## src/rtl/riscv_pkg.sv

```systemverilog
// Shared RV32 pipeline types and constants.
// Used by the fetch stage and its IF/ID register.
package riscv_pkg;

  localparam int XLEN = 32;
  localparam logic [31:0] NOP = 32'h0000_0013;

  typedef enum logic [1:0] {
    IDLE,
    FETCH,
    WAIT,
    HOLD
  } fetch_state_t;

  typedef struct packed {
    logic [XLEN-1:0] pc;
    logic [31:0]     instr;
    logic            fault;
  } fetch_entry_t;

endpackage

```

## src/rtl/fetch_unit_if.sv

```systemverilog
// Instruction-memory request/response bus.
// master = fetch side, slave = memory side.
interface fetch_unit_if;
  import riscv_pkg::*;

  logic            imem_req;
  logic [XLEN-1:0] imem_addr;
  logic            imem_rvalid;
  logic [31:0]     imem_rdata;

  modport master (
    output imem_req,
    output imem_addr,
    input  imem_rvalid,
    input  imem_rdata
  );

  modport slave (
    input  imem_req,
    input  imem_addr,
    output imem_rvalid,
    output imem_rdata
  );

endinterface

```

## src/rtl/if_id_reg.sv

```systemverilog
// IF/ID pipeline register: load, stall-hold, flush-clear.
// An empty slot always presents NOP with fault cleared.
module if_id_reg
  import riscv_pkg::*;
(
  input  logic            clk,
  input  logic            rst,
  input  logic            load,
  input  logic            flush,
  input  logic            id_ready,
  input  fetch_entry_t    entry,
  output logic            if_id_valid,
  output logic [XLEN-1:0] if_id_pc,
  output logic [XLEN-1:0] if_id_pc4,
  output logic [31:0]     if_id_instr,
  output logic            if_id_fault
);

  always_ff @(posedge clk) begin
    if (rst) begin
      if_id_valid <= 1'b0;
      if_id_pc    <= '0;
      if_id_pc4   <= '0;
      if_id_instr <= NOP;
      if_id_fault <= 1'b0;
    end else if (flush) begin
      if_id_valid <= 1'b0;
      if_id_instr <= NOP;
      if_id_fault <= 1'b0;
    end else if (load) begin
      if_id_valid <= 1'b1;
      if_id_pc    <= entry.pc;
      if_id_pc4   <= entry.pc + 32'd4;
      if_id_instr <= entry.instr;
      if_id_fault <= entry.fault;
    end else if (id_ready) begin
      if_id_valid <= 1'b0;
      if_id_instr <= NOP;
      if_id_fault <= 1'b0;
    end
  end

endmodule

```

## src/rtl/fetch_unit.sv

```systemverilog
// RV32 fetch stage: one outstanding imem request,
// one-entry hold buffer for decode stalls, flush discard.
module fetch_unit
  import riscv_pkg::*;
(
  input  logic            clk,
  input  logic            rst,
  input  logic [XLEN-1:0] pc_in,
  output logic            pc_en,
  fetch_unit_if.master    imem,
  input  logic            id_ready,
  input  logic            flush,
  output logic            if_id_valid,
  output logic [XLEN-1:0] if_id_pc,
  output logic [XLEN-1:0] if_id_pc4,
  output logic [31:0]     if_id_instr,
  output logic            if_id_fault
);

  fetch_state_t    state;
  fetch_state_t    state_nx;
  logic [XLEN-1:0] req_pc;
  logic            discard;
  fetch_entry_t    hold_q;
  fetch_entry_t    rsp_entry;
  fetch_entry_t    load_entry;

  logic misal;
  logic slot_free;
  logic rsp_evt;
  logic drop;
  logic accept;
  logic park;
  logic unload;
  logic load;

  // A misaligned PC in FETCH acts as an immediate faulted response.
  always_comb begin
    misal     = pc_in[1:0] != 2'b00;
    slot_free = !if_id_valid || id_ready;
    rsp_evt   = (state == FETCH && misal)
             || (state == WAIT && imem.imem_rvalid);
    drop      = flush || (state == WAIT && discard);
    accept    = rsp_evt && !drop && slot_free;
    park      = rsp_evt && !drop && !slot_free;
    unload    = state == HOLD && !flush && id_ready;
    rsp_entry.pc    = (state == FETCH) ? pc_in : req_pc;
    rsp_entry.instr = (state == FETCH) ? NOP : imem.imem_rdata;
    rsp_entry.fault = state == FETCH;
    load_entry = unload ? hold_q : rsp_entry;
  end

  assign load  = !rst && (accept || unload);
  assign pc_en = load;

  assign imem.imem_req  = !rst && state == FETCH && !misal;
  assign imem.imem_addr = imem.imem_req ? pc_in : '0;

  always_comb begin
    state_nx = state;
    unique case (state)
      IDLE:  state_nx = FETCH;
      FETCH: begin
        if (!misal)    state_nx = WAIT;
        else if (park) state_nx = HOLD;
        else           state_nx = FETCH;
      end
      WAIT: begin
        if (imem.imem_rvalid)
          state_nx = park ? HOLD : FETCH;
      end
      HOLD: begin
        if (flush || id_ready) state_nx = FETCH;
      end
    endcase
  end

  always_ff @(posedge clk) begin
    if (rst) begin
      state   <= IDLE;
      req_pc  <= '0;
      discard <= 1'b0;
      hold_q  <= '0;
    end else begin
      state <= state_nx;
      if (state == FETCH) begin
        req_pc  <= pc_in;
        discard <= 1'b0;
      end else if (state == WAIT && flush
                   && !imem.imem_rvalid) begin
        discard <= 1'b1;
      end
      if (park) hold_q <= rsp_entry;
    end
  end

  if_id_reg u_if_id (
    .clk         (clk),
    .rst         (rst),
    .load        (load),
    .flush       (flush),
    .id_ready    (id_ready),
    .entry       (load_entry),
    .if_id_valid (if_id_valid),
    .if_id_pc    (if_id_pc),
    .if_id_pc4   (if_id_pc4),
    .if_id_instr (if_id_instr),
    .if_id_fault (if_id_fault)
  );

endmodule
```

## src/flat_wrapper.sv

```systemverilog
// flat-port wrapper written by rule: the top's interface ports become plain ports
module fetch_unit_flat import riscv_pkg::*;
  (clk, rst, pc_in, pc_en, id_ready, flush, if_id_valid, if_id_pc, if_id_pc4, if_id_instr, if_id_fault, imem_imem_req, imem_imem_addr, imem_imem_rvalid, imem_imem_rdata);
  fetch_unit_if imem_i ();
  input  logic clk;
  input  logic rst;
  input  logic [XLEN-1:0] pc_in;
  output logic pc_en;
  input  logic id_ready;
  input  logic flush;
  output logic if_id_valid;
  output logic [XLEN-1:0] if_id_pc;
  output logic [XLEN-1:0] if_id_pc4;
  output logic [31:0] if_id_instr;
  output logic if_id_fault;
  output wire logic [$bits(imem_i.imem_req)-1:0] imem_imem_req;
  output wire logic [$bits(imem_i.imem_addr)-1:0] imem_imem_addr;
  input wire logic [$bits(imem_i.imem_rvalid)-1:0] imem_imem_rvalid;
  input wire logic [$bits(imem_i.imem_rdata)-1:0] imem_imem_rdata;
  assign imem_imem_req = imem_i.imem_req;
  assign imem_imem_addr = imem_i.imem_addr;
  assign imem_i.imem_rvalid = imem_imem_rvalid;
  assign imem_i.imem_rdata = imem_imem_rdata;
  fetch_unit u_core (.clk(clk), .rst(rst), .pc_in(pc_in), .pc_en(pc_en), .imem(imem_i), .id_ready(id_ready), .flush(flush), .if_id_valid(if_id_valid), .if_id_pc(if_id_pc), .if_id_pc4(if_id_pc4), .if_id_instr(if_id_instr), .if_id_fault(if_id_fault));
endmodule
```

## config.mk

```make
export PLATFORM = asap7
export DESIGN_NAME = fetch_unit_flat
export DESIGN_NICKNAME = d
export VERILOG_FILES = /design/src/rtl/riscv_pkg.sv /design/src/rtl/fetch_unit_if.sv /design/src/rtl/if_id_reg.sv /design/src/rtl/fetch_unit.sv /design/src/flat_wrapper.sv
export SDC_FILE = /design/constraint.sdc
export NUM_CORES = 1
export LEC_CHECK = 0
export ABC_AREA = 1
export BUFFER_PORTS_ARGS = -buffer_cell BUFx4_ASAP7_75t_R
export CAP_MARGIN = 10
export CORE_MARGIN = 1
export CORE_UTILIZATION = 47
export CORNER = WC
export CTS_BUF_LIST = BUFx4_ASAP7_75t_R
export CTS_CLUSTER_SIZE = 20
export DETAILED_ROUTE_END_ITERATION = 6
export PLACE_DENSITY = 0.67
export SYNTH_ARGS = -nofsm -noshare
export SYNTH_HDL_FRONTEND = slang
export SYNTH_HIERARCHICAL = 1
export SYNTH_MINIMUM_KEEP_SIZE = 0
export SYNTH_SLANG_ARGS = --single-unit
```

## constraint.sdc

```tcl
# times in ps, capacitances in fF
create_clock -name clk -period 683 [get_ports clk]
set_input_delay 34.15 -clock clk [delete_from_list [all_inputs] [get_ports clk]]
set_output_delay 34.15 -clock clk [all_outputs]
set_load 2 [all_outputs]
```

Yosys cells after proc, flatten, opt, wreduce, memory -nomap -nowiden
Index checks and enable logic that the tools add are counted.
Cells by class
  add/sub/neg operators: 1
  equality and inequality tests: 5
  muxes and demuxes: 14
  bitwise logic cells: 1
  reduce and logical (&&, ||, !) cells: 32
Operators by type and width (number)
  $mux W32: 5
  $mux W65: 1
  $add A32 B3 Y32 const B: 1
  $logic_and A1 B1 Y1: 13
  $mux W2: 4
  $pmux W2 S4: 1
  $logic_not A1 Y1: 7
  $logic_or A1 B1 Y1: 5
  $eq A2 B2 Y1 const B: 2
  $ne A2 B2 Y1 const B: 2
  $reduce_and A2 Y1: 2
  $reduce_bool A2 Y1: 2
  $reduce_or A2 Y1: 2
  $mux W1: 3
  $eq A2 B1 Y1 const B: 1
  $logic_not A2 Y1: 1
  $not A1 Y1: 1
Word-level totals
  bits in registers: 198
  output and inout bits: 132
  logic and storage cells: 64

Longest topological paths before layout
Gate-level depths: netlist of the first run.
  word-level depth: 9
  gate-level depth with buffers: 14
  gate-level depth less buffers: 12

Modules after synthesis
The synthesis of the first run kept the hierarchy.
By module, submodules not included
  fetch_unit: instances 1, cells an instance 756, area an instance 86.736 um^2
  if_id_reg: instances 1, cells an instance 654, area an instance 76.166 um^2

Least setup slack after synthesis of the first run
OpenSTA, ideal clock, no wires.
  path kind: register to register
  start point: reg u_core.state[0]
  end point: reg u_core.u_if_id.if_id_pc4[22]
  library setup time: 29.9 ps
  arrival: 599.8 ps
  required time: 653.1 ps
  setup slack: 53.4 ps
  cell stages (with the launch flop): 15
  path buffers: 2
  period minus slack after synthesis: 629.6 ps
  cell sequence: DFFHQNx1 > INVx2 > AND3x1 > AND2x2 > INVx1 > BUFx3 > BUFx2 > AO21x1 > NAND2x2 > NOR2x2 > NAND2x2 > NOR2x2 > NAND2x1 > AOI21x1 > AOI21x1
RTL lines
  start, declared: line fetch_unit.sv:20  | fetch_state_t state;
  start signal, assigned: line fetch_unit.sv:85  | state <= state_nx;
  end signal, assigned: line if_id_reg.sv:33  | if_id_pc4 <= entry.pc + 32'd4;
  end, declared: line if_id_reg.sv:14  | output logic [XLEN-1:0] if_id_pc4,

Final worst setup path of the first run
  start point: reg u_core.state[0]
  end point: out imem_imem_addr[11]
On the way
  longest elaborated chain between the ends: 4
RTL lines
  $eq A2 B1 Y1: line fetch_unit.sv:56  | assign imem.imem_req = !rst && state == FETCH && !misal;
  $logic_and A1 B1 Y1 (2 in a row): line fetch_unit.sv:56
  $mux W32: line fetch_unit.sv:57  | assign imem.imem_addr = imem.imem_req ? pc_in : '0;
  end, declared: line flat_wrapper.sv:17  | output wire logic [$bits(imem_i.imem_addr)-1:0] imem_imem_addr;
No other way between the ends.

==> results of run 1 <==
-- through the flow --
stage	hold slack, ps	power [mW]
2_1_floorplan	62.70	0.3531
3_3_place_gp	92.12	0.3747
3_5_place_dp	93.42	0.3749
4_1_cts	1.852	0.5349
5_1_grt	0.9763	0.5460
6_report	11.27	0.5325
-- repair_timing --
action,in CTS,in global routing
setup buffers,2,1
hold endpoints to repair,96,3
hold buffers,71,3
setup endpoints to repair,1,24
-- cells in the mapped netlist (all sizes together) (29+ instances only) --
master  instances  area [um2]
INV           215       9.477
AO22           33       4.330
OA21           29       2.960
DFFHQN        196       57.15
OAI21          70       8.165
NOR2           97       8.894
AOI21         110       12.83
AND2          112       9.798
AO21          108       9.448
BUF           124       9.681
NAND2         157       14.14
AND3          111       9.710
-- how the worst max path moves through the flow --
stage | startpoint | to | depth (start not counted)
global placement | u_core/state[0] | u_core/u_if_id/if_id_pc4[16] | 11
floorplan | u_core/state[0] | u_core/u_if_id/if_id_pc4[22] | 14
CTS | u_core/state[1] | pc_en | 8
global route | u_core/state[0] | imem_imem_addr[28] | 8
finish | u_core/state[0] | imem_imem_addr[11] | 8
detailed placement | u_core/state[0] | u_core/u_if_id/if_id_pc4[16] | 11
-- registers in the layout (all words and copies together) (netlist names) --
name / count
u_core/discard: 1
u_core/u_if_id/if_id_pc4: 30
u_core/req_pc: 32
u_core/u_if_id/if_id_fault: 1
u_core/state: 2
u_core/u_if_id/if_id_instr: 32
u_core/hold_q: 65
u_core/u_if_id/if_id_pc: 32
u_core/u_if_id/if_id_valid: 1
-- worst max-delay path, cell delays in order (launching register included) --
cell and delay, ps:
DFFHQNx1 97, BUFx3 41, NOR2x2 35, BUFx3 76, INVx2 26, NOR2x1 49, BUFx2 76, AND3x1 52
BUFx4 40
-- power groups by stage --
stage	clock network, mW	logic [mW]	registers (mW)
5_1_grt	0.172	0.0986	0.276
3_3_place_gp	0	0.0874	0.287
3_5_place_dp	0	0.0875	0.287
4_1_cts	0.165	0.0940	0.275
2_1_floorplan	0	0.0659	0.287
6_report	0.163	0.0943	0.275
-- area by class of cell --
class,count,area [um2]
Clock buffer,17,1.735
Clock inverter,15,3.805
Fill cell,1856,149.4
Inverter,215,9.550
Multi-Input combinational cell,874,86.55
Sequential cell,196,57.15
Tap cell,136,3.966
Tie cell,2,0.08748
Timing Repair Buffer,305,28.85
-- routing by layer --
metal	vias up	track usage	wire length (um)
M2	6537	0.2546	1580
M1	4868	-	-
M7	-	0	0
M5	0	0.02469	111
M4	126	0.02732	262
M6	0	0	0
M3	592	0.2046	1732
-- kinds of logic (layout without fill, tap and decap cells) --
group,Yosys count,after routing,share of synthesized area
AO/OA/AOI/OAI,374,374,0.2499
AND/OR/NAND/NOR,500,500,0.2814
flip-flops,196,196,0.3508
other,1,2,0.0002685
buffers and inverters,339,552,0.1176
==> results.py, run 1 <==
metrics = {
    "layout": {
        "final_util": 0.5621,
        "antenna_cells": 0,
        "final_common_cell": "BUFx4",
        "area_growth_pct": 17.68,
        "final_cell_area_um2": 191.7,
        "num-nets-final": 1680,
        "final_cells": 1760,
        "layout_common_cells": "214 x BUFx4, 208 x INVx1, 196 x DFFHQNx1",
        "layout-drive-gt1-share": 0.3202,
    },
    "die": {
        "dieWidth_um": 20.62,
        "dieArea_um2": 425.1,
        "fp.dieH_um": 20.62,
        "core_area_um2": 341.1,
        "rows": 68,
        "start_util": 0.4776,
        "ioPinCount": 201,
    },
    "power_and_ir_drop": {
        "switching_share": 0.3121,
        "comb_power_share": 0.177,
        "p_clk_frac": 0.306,
        "power.static_leakage_nw": 2651,
        "p_seq_frac": 0.517,
        "powerDensity_nw_per_um2": 2778,
        "internal-power_uw": 363.7,
        "p_sw_uw": 166.2,
        "vdd_drop_max_mv": 1.758,
    },
    "placement": {
        "hpwl_um": 2557,
        "routabilityCongestion": 0.5756,
        "dpl_cell_area_um2": 180.3,
        "placedCellCount": 1651,
        "dp_slack_ps": 33.00,
        "port_buffers": 198,
    },
    "status": {
        "outcome": "finished, final reports clean",
    },
    "timing": {
        "slew_viol_final": 0,
        "period_share": 0.9503,
        "worst_pin_slew_ps": 267.5,
        "grt_setup_unrepaired": "no",
        "fin_ws_ps": 33.92,
        "finalClockSkew_ps": 11.16,
        "fin_setup_tns_ps": 0,
        "relSlewSlack": 0.1640,
        "setup_violations": 0,
        "period_needed_ps": 649.1,
        "hold_viol": 0,
        "clock.fmax_mhz": 1541,
    },
    "clock_network": {
        "clkTransAtPathRegs_ps": 52,
        "root_buffer": "BUFx4",
        "clk_latency_ps": 121,
        "ctsHtreeMaxLevel": 4,
        "cts-buffers-inserted": 17,
        "cts_sinks": 196,
        "cts_tree": "done",
        "clockBufferDepth": 2,
    },
    "worst_setup_path": {
        "worstPathMaxFanout": 22,
        "r2r-start": "u_core/state[0]",
        "cp.arrival_ps": 615,
        "critPathRequiredTime_ps": 649,
        "r2r_setup_slack_ps": 37,
        "rr_worst_depth": 13,
        "regToRegEndpoint": "u_core/u_if_id/if_id_pc4[20]",
        "critPathCaptureType": "primary output",
        "critPathKind": "reg2out",
        "start_kind": "flop",
    },
    "yosys": {
        "avgSynthCellArea_um2": 0.1155,
        "syn_area_um2": 162.9,
        "yosys_warnings": 34,
        "ys.flop_type": "DFFHQNx1",
        "netlist_instances": 1410,
        "yosysUniqueCellTypes": 28,
        "yosysSeqAreaShare": 0.3508,
        "synth_seq_cells": 196,
        "async_flop_share": 0,
    },
    "worst_hold_path": {
        "hold_end": "u_core/hold_q[29]",
        "worstHoldPathType": "in2reg",
        "hold_path.startpoint": "imem_imem_rdata[28]",
        "min_path_cells": 5,
    },
    "routing": {
        "first_pass_iters": 4,
        "ant_nets": 0,
        "drt_iter0_drc": 212,
        "num_vias": 12123,
        "wl_per_cell_um": 2.095,
        "avgViaCountPerCell": 6.888,
        "wl_um": 3687,
        "drcViolationCount": 0,
    },
    "grt": {
        "grt_usage": 0.1049,
        "grt.overflow.total": 0,
        "grt_pass1_vias": 11310,
        "grt_start_max_net_pins": 66,
        "grt_pass1_wl_um": 5796,
    },
    "flow_run": {
        "drv_cap": 0,
    },
}
Note: power is estimated with default switching activity, not from simulation.
==> run 2, diff against run 1 <==
--- a/config.mk
+++ b/config.mk
@@ -7,14 +7,14 @@
 export LEC_CHECK = 0
 export ABC_AREA = 1
 export BUFFER_PORTS_ARGS = -buffer_cell BUFx4_ASAP7_75t_R
-export CAP_MARGIN = 10
+export CAP_MARGIN = 20
 export CORE_MARGIN = 1
-export CORE_UTILIZATION = 47
+export CORE_UTILIZATION = 59
 export CORNER = WC
 export CTS_BUF_LIST = BUFx4_ASAP7_75t_R
 export CTS_CLUSTER_SIZE = 20
 export DETAILED_ROUTE_END_ITERATION = 6
-export PLACE_DENSITY = 0.67
+export PLACE_DENSITY = 0.81
 export SYNTH_ARGS = -nofsm -noshare
 export SYNTH_HDL_FRONTEND = slang
 export SYNTH_HIERARCHICAL = 1
==> run 2 against run 1 <==
  * Setup slack lost 13 ps
  * Sequential share of layout area rose by 0.34 points
  * Critical endpoint is now pc_en
  * Via count is 0.99% higher
  * Clock power down 7%
  * First-iteration DRC count up 7.5%
  * Sequential cell count is the same
  * Critical path depth unchanged
  * Worst hold slack barely moved
  * Combinational power is 2.2% lower
==> results.py, run 2 (synthesis gave the netlist of run 1 again) <==
metrics = {
    "routing": {
        "wl_per_cell_um": 2.042,
        "drcViolationCount": 0,
        "first_pass_iters": 4,
        "avgViaCountPerCell": 7.052,
        "ant_nets": 0,
        "wl_m4_um": 373,
        "wl_m3_um": 1641,
        "num_vias": 12243,
        "wl_um": 3545,
        "drt_iter0_drc": 228,
        "drt-m2-wl_um": 1413,
    },
    "power_and_ir_drop": {
        "vdd_drop_max_mv": 1.529,
        "powerDensity_nw_per_um2": 2736,
        "power.static_leakage_nw": 2636,
    },
    "worst_setup_path": {
        "r2r-start": "u_core/state[0]",
        "start_kind": "flop",
        "crit_chain": "INVx2, AND3x1, AND2x2, INVx2, NAND2x1, AND3x1, BUFx4f, BUFx4",
        "slowest_stage": "DFFHQNx1",
        "critPathKind": "reg2out",
        "rr_worst_depth": 13,
        "worstPathMaxFanout": 29,
        "critical-path-max-stage-delay_ps": 119,
        "regToRegEndpoint": "u_core/u_if_id/if_id_pc4[22]",
        "critPathRequiredTime_ps": 649,
        "cp.arrival_ps": 628,
        "critPathCaptureType": "primary output",
        "r2r_setup_slack_ps": 21,
    },
    "die": {
        "dieWidth_um": 18.62,
        "rows": 61,
        "core_area_um2": 273.0,
        "fp.dieH_um": 18.62,
        "start_util": 0.5966,
        "ioPinCount": 201,
        "dieArea_um2": 346.6,
    },
    "flow_run": {
        "drv_cap": 0,
    },
    "timing": {
        "grt_setup_unrepaired": "yes",
        "hold_viol": 0,
        "fin_ws_ps": 20.71,
        "hold-worst-slack_ps": 11.27,
        "finalClockSkew_ps": 9.565,
        "period_share": 0.9697,
        "worst_pin_slew_ps": 267.7,
        "relSlewSlack": 0.1634,
        "setup_violations": 0,
        "slew_viol_final": 0,
        "period_needed_ps": 662.3,
        "clock.fmax_mhz": 1510,
    },
    "grt": {
        "grt.m2_usage": 0.3059,
        "grt_pass1_vias": 11311,
        "grt_start_max_net_pins": 66,
        "grt.overflow.total": 0,
        "grt_usage": 0.1242,
        "globalRoutem3Util": 0.2404,
        "grt_pass1_wl_um": 5623,
        "grt_busiest_layer": "M2",
        "grt_use_m4": 0.03443,
    },
    "clock_network": {
        "clk_latency_ps": 119,
        "clockBufferDepth": 2,
        "cts-buffers-inserted": 17,
        "cts_sinks": 196,
        "cts_tree": "done",
        "ctsHtreeMaxLevel": 4,
        "clkTransAtPathRegs_ps": 51,
        "root_buffer": "BUFx4",
    },
    "status": {
        "outcome": "finished, final reports clean",
    },
    "layout": {
        "final_cells": 1736,
        "final_util": 0.6941,
        "layout-drive-gt1-share": 0.3185,
        "area_growth_pct": 16.34,
        "final_common_cell": "BUFx4",
        "final_cell_area_um2": 189.5,
        "num-nets-final": 1670,
        "fill_cells": 1449,
        "largest_reg_flops": 65,
        "antenna_cells": 0,
        "top_register": "u_core/hold_q",
        "layout_common_cells": "214 x BUFx4, 208 x INVx1, 196 x DFFHQNx1",
    },
    "placement": {
        "dp_slack_ps": 26.77,
        "port_buffers": 198,
        "hpwl_um": 2499,
        "routabilityCongestion": 0.5968,
        "dpl_cell_area_um2": 179.7,
        "placedCellCount": 1633,
    },
    "worst_hold_path": {
        "worstHoldPathType": "in2reg",
        "min_path_cells": 5,
        "hold_end": "u_core/hold_q[8]",
        "hold_path.startpoint": "imem_imem_rdata[7]",
    },
}
## run 2: how the worst max path moves through the flow
stage | cells past startpoint | start | slack, ps | end
5_1_grt | 13 | u_core/state[0] | -4 | u_core/u_if_id/if_id_pc4[21]
2_1_floorplan | 14 | u_core/state[0] | 53 | u_core/u_if_id/if_id_pc4[22]
3_5_place_dp | 13 | u_core/state[1] | 27 | u_core/u_if_id/if_id_pc4[22]
6_report | 8 | u_core/state[0] | 21 | pc_en
3_3_place_gp | 13 | u_core/state[1] | 39 | u_core/u_if_id/if_id_pc4[22]
4_1_cts | 8 | u_core/state[1] | 0.8 | imem_imem_addr[16]
## run 2: per-stage QoR
step	total power, mW	TNS, ps
after floorplan	0.3531	0
after global placement	0.3728	0
after detailed placement	0.3732	0
after CTS	0.5182	0
after global routing	0.5310	-18.48
final	0.5185	0
## run 2: layout make-up
type	instances	area, um2	share of cell area
Tie cell	2	0.08748	0.0004616
Sequential cell	196	57.15	0.3016
Clock inverter	15	2.581	0.01362
Timing Repair Buffer	295	28.14	0.1485
Inverter	215	9.535	0.05031
Tap cell	122	3.558	0.01877
Clock buffer	17	1.735	0.009155
Multi-Input combinational cell	874	86.74	0.4577
## run 2: what timing repair did
item                       CTS  global route
setup buffers                0             2
pin swaps                    0             2
hold buffers                68             1
setup endpoints to repair   19            38
gates resized for setup      2             8
hold endpoints to repair   107             3
## run 2: critical path: cells and delay by family, from the launching register on
| kind | cells | cell delay (ps) |
|---|---|---|
| buffers and inverters | 4 | 198 |
| flip-flops | 1 | 119 |
| AND/OR/NAND/NOR | 4 | 187 |
## run 2: power by group
part / switching [mW] / internal (mW) / total [mW]
sequential: 0.00216 / 0.273 / 0.276
combinational: 0.0513 / 0.0388 / 0.0922
clock: 0.104 / 0.0471 / 0.151
## run 2: metal layers
layer	vias to the layer above	share of wire
M7	-	0
M6	0	0
M5	2	0.033
M4	133	0.11
M3	765	0.46
M2	6495	0.40
M1	4848	-
==> run 3, diff against run 2 <==
--- a/config.mk
+++ b/config.mk
@@ -9,12 +9,12 @@
 export BUFFER_PORTS_ARGS = -buffer_cell BUFx4_ASAP7_75t_R
 export CAP_MARGIN = 20
 export CORE_MARGIN = 1
-export CORE_UTILIZATION = 59
+export CORE_UTILIZATION = 39
 export CORNER = WC
 export CTS_BUF_LIST = BUFx4_ASAP7_75t_R
 export CTS_CLUSTER_SIZE = 20
 export DETAILED_ROUTE_END_ITERATION = 6
-export PLACE_DENSITY = 0.81
+export PLACE_DENSITY = 0.57
 export SYNTH_ARGS = -nofsm -noshare
 export SYNTH_HDL_FRONTEND = slang
 export SYNTH_HIERARCHICAL = 1
==> constraint.sdc (replaced) <==
# times in ps, capacitances in fF
create_clock -name clk -period 683 [get_ports clk]
set_input_delay 34.15 -clock clk [delete_from_list [all_inputs] [get_ports clk]]
set_output_delay 34.15 -clock clk [all_outputs]
set_load 5 [all_outputs]
==> run 3 against run 2 <==
  * Combinational power up 7.2%
  * Largest cell class unchanged
  * Global-route usage down 2.8 points
  * Sequential power about the same
  * Critical path type unchanged
  * Critical endpoint unchanged
==> results.py, run 3 (synthesis gave the netlist of run 1 again) <==
metrics = {
    "clock_network": {
        "cts_tree": "done",
        "cts-buffers-inserted": 17,
        "root_buffer": "BUFx4",
        "ctsHtreeMaxLevel": 4,
        "clkTransAtPathRegs_ps": 45,
        "cts_sinks": 196,
        "clockBufferDepth": 2,
        "clk_latency_ps": 120,
    },
    "worst_setup_path": {
        "start_kind": "flop",
        "slowest_stage": "DFFHQNx1",
        "cp.arrival_ps": 607,
        "crit_buf_inv": 4,
        "path_delay_family": "simple AND/OR/NAND/NOR gates",
        "critPathCaptureType": "primary output",
        "crit_chain": "INVx2, AND3x1, AND2x2, INVx4, NAND2x1, AND3x2, BUFx10, BUFx4",
        "critPathKind": "reg2out",
        "worstPathMaxFanout": 35,
        "critical-path-max-stage-delay_ps": 108,
        "critPathRequiredTime_ps": 649,
    },
    "die": {
        "dieArea_um2": 503.4,
        "start_util": 0.3952,
        "fp.dieH_um": 22.44,
        "dieWidth_um": 22.44,
        "rows": 75,
        "core_area_um2": 412.3,
        "ioPinCount": 201,
    },
    "timing": {
        "period_needed_ps": 640.9,
        "finalClockSkew_ps": 9.862,
        "slew_viol_final": 0,
        "fin_ws_ps": 42.12,
        "setup_violations": 0,
        "clock.fmax_mhz": 1560,
        "hold_viol": 0,
        "period_share": 0.9383,
        "worst_pin_slew_ps": 241.1,
        "grt_setup_unrepaired": "no",
        "fin_setup_tns_ps": 0,
        "relSlewSlack": 0.2466,
    },
    "layout": {
        "multi_input_area_um2": 86.56,
        "area_growth_pct": 16.28,
        "top_register": "u_core/hold_q",
        "register_area_um2": 57.15,
        "largest_reg_flops": 65,
        "num-nets-final": 1679,
        "antenna_cells": 0,
        "final_common_cell": "BUFx4",
        "layout-drive-gt1-share": 0.3200,
        "fill_cells": 2224,
        "layout_common_cells": "216 x BUFx4, 208 x INVx1, 196 x DFFHQNx1",
    },
    "routing": {
        "drt_iter0_drc": 131,
        "ant_nets": 0,
        "drt-m2-wl_um": 1843,
        "drcViolationCount": 0,
        "wl_m3_um": 1807,
        "avgViaCountPerCell": 6.862,
        "num_vias": 12159,
        "first_pass_iters": 4,
        "wl_m4_um": 241,
        "wl_per_cell_um": 2.262,
        "wl_um": 4009,
    },
    "worst_hold_path": {
        "worstHoldPathType": "in2reg",
    },
    "power_and_ir_drop": {
        "powerDensity_nw_per_um2": 2693,
        "total_power_uw": 510.1,
        "vdd_drop_max_mv": 1.008,
        "power.static_leakage_nw": 2637,
    },
    "grt": {
        "grt_pass1_vias": 11288,
        "grt.overflow.total": 0,
        "grt_usage": 0.09592,
        "grt_pass1_wl_um": 6130,
        "grt_start_max_net_pins": 66,
    },
    "flow_run": {
        "drv_cap": 0,
    },
    "placement": {
        "routabilityCongestion": 0.5468,
        "port_buffers": 198,
        "dp_slack_ps": 22.76,
        "hpwl_um": 2757,
    },
    "status": {
        "outcome": "finished, final reports clean",
    },
}
run 3: cell types whose count changed in the layout (fill, tap and decap cells not counted), moves of 2 or more:
cell,before,now
BUFx2,81,87
CKINVDCx6p67,4,0
INVx3,2,6
INVx5,3,0
NOR2x1,87,90
NOR2x2,10,7
BUFx3,5,7
BUFx4,214,216
BUFx5,2,4
INVx4,3,5
run 3: repair_timing:
action / 4_1_cts / 5_1_grt
hold buffers: 68 / 4
hold endpoints to repair: 91 / 4
endpoints found under the setup margin: 32 / 32
pin swaps: 0 / 0
setup buffers: 3 / 1
run 3: layout make-up:
class / count / share of cell area
Clock inverter: 12 / 0.004464
Clock buffer: 19 / 0.01024
Sequential cell: 196 / 0.3017
Timing Repair Buffer: 304 / 0.1524
Tie cell: 2 / 0.0004618
Tap cell: 150 / 0.02309
Inverter: 215 / 0.05065
Multi-Input combinational cell: 874 / 0.4570
run 3: stage by stage:
step / std cells / cell area (um2) / utilization / hold slack (ps)
finish: 1772 / 189.4 / 0.4595 / 12.59
global route: 1772 / 189.4 / 0.4595 / 0.1885
CTS: 1767 / 189.0 / 0.4585 / 3.192
detailed placement: 1665 / 180.8 / 0.4386 / 90.78
global placement: 1665 / 180.8 / 0.4386 / 89.68
floorplan: 1411 / 162.9 / - / 62.70
run 3: report_power, final:
part,total [mW],switching (mW),internal (mW),leakage (nW)
sequential,0.276,0.00203,0.273,503
combinational,0.0988,0.0569,0.0398,2090
clock,0.136,0.0915,0.0443,43.4
total,0.510,0.150,0.357,2640
run 3: worst reg2reg max path: cells and delay by family, from the launching register on:
kind / cells / stage delay, ps
DFF: 1 / 108
buffers and inverters: 2 / 74
AOI/OAI and AO/OA: 3 / 120
and+or+nand+nor: 7 / 310
run 3: path summary, 6_finish.rpt:
check	endpoint	from	cells after the start	slack, ps
max	pc_en	u_core/state[0]	8	42
min	u_core/hold_q[21]	imem_imem_rdata[20]	5	13
max reg2reg	u_core/u_if_id/if_id_pc4[22]	u_core/state[0]	12	45
min reg2reg	u_core/hold_q[5]	u_core/hold_q[5]	3	92
run 3: layer usage:
metal,GRT usage,vias up,part of all wire
M1,-,4865,-
M2,0.2429,6640,0.46
M3,0.1773,527,0.45
M4,0.02435,127,0.060
M5,0.02560,0,0.029
M6,0,0,0
M7,0,-,0
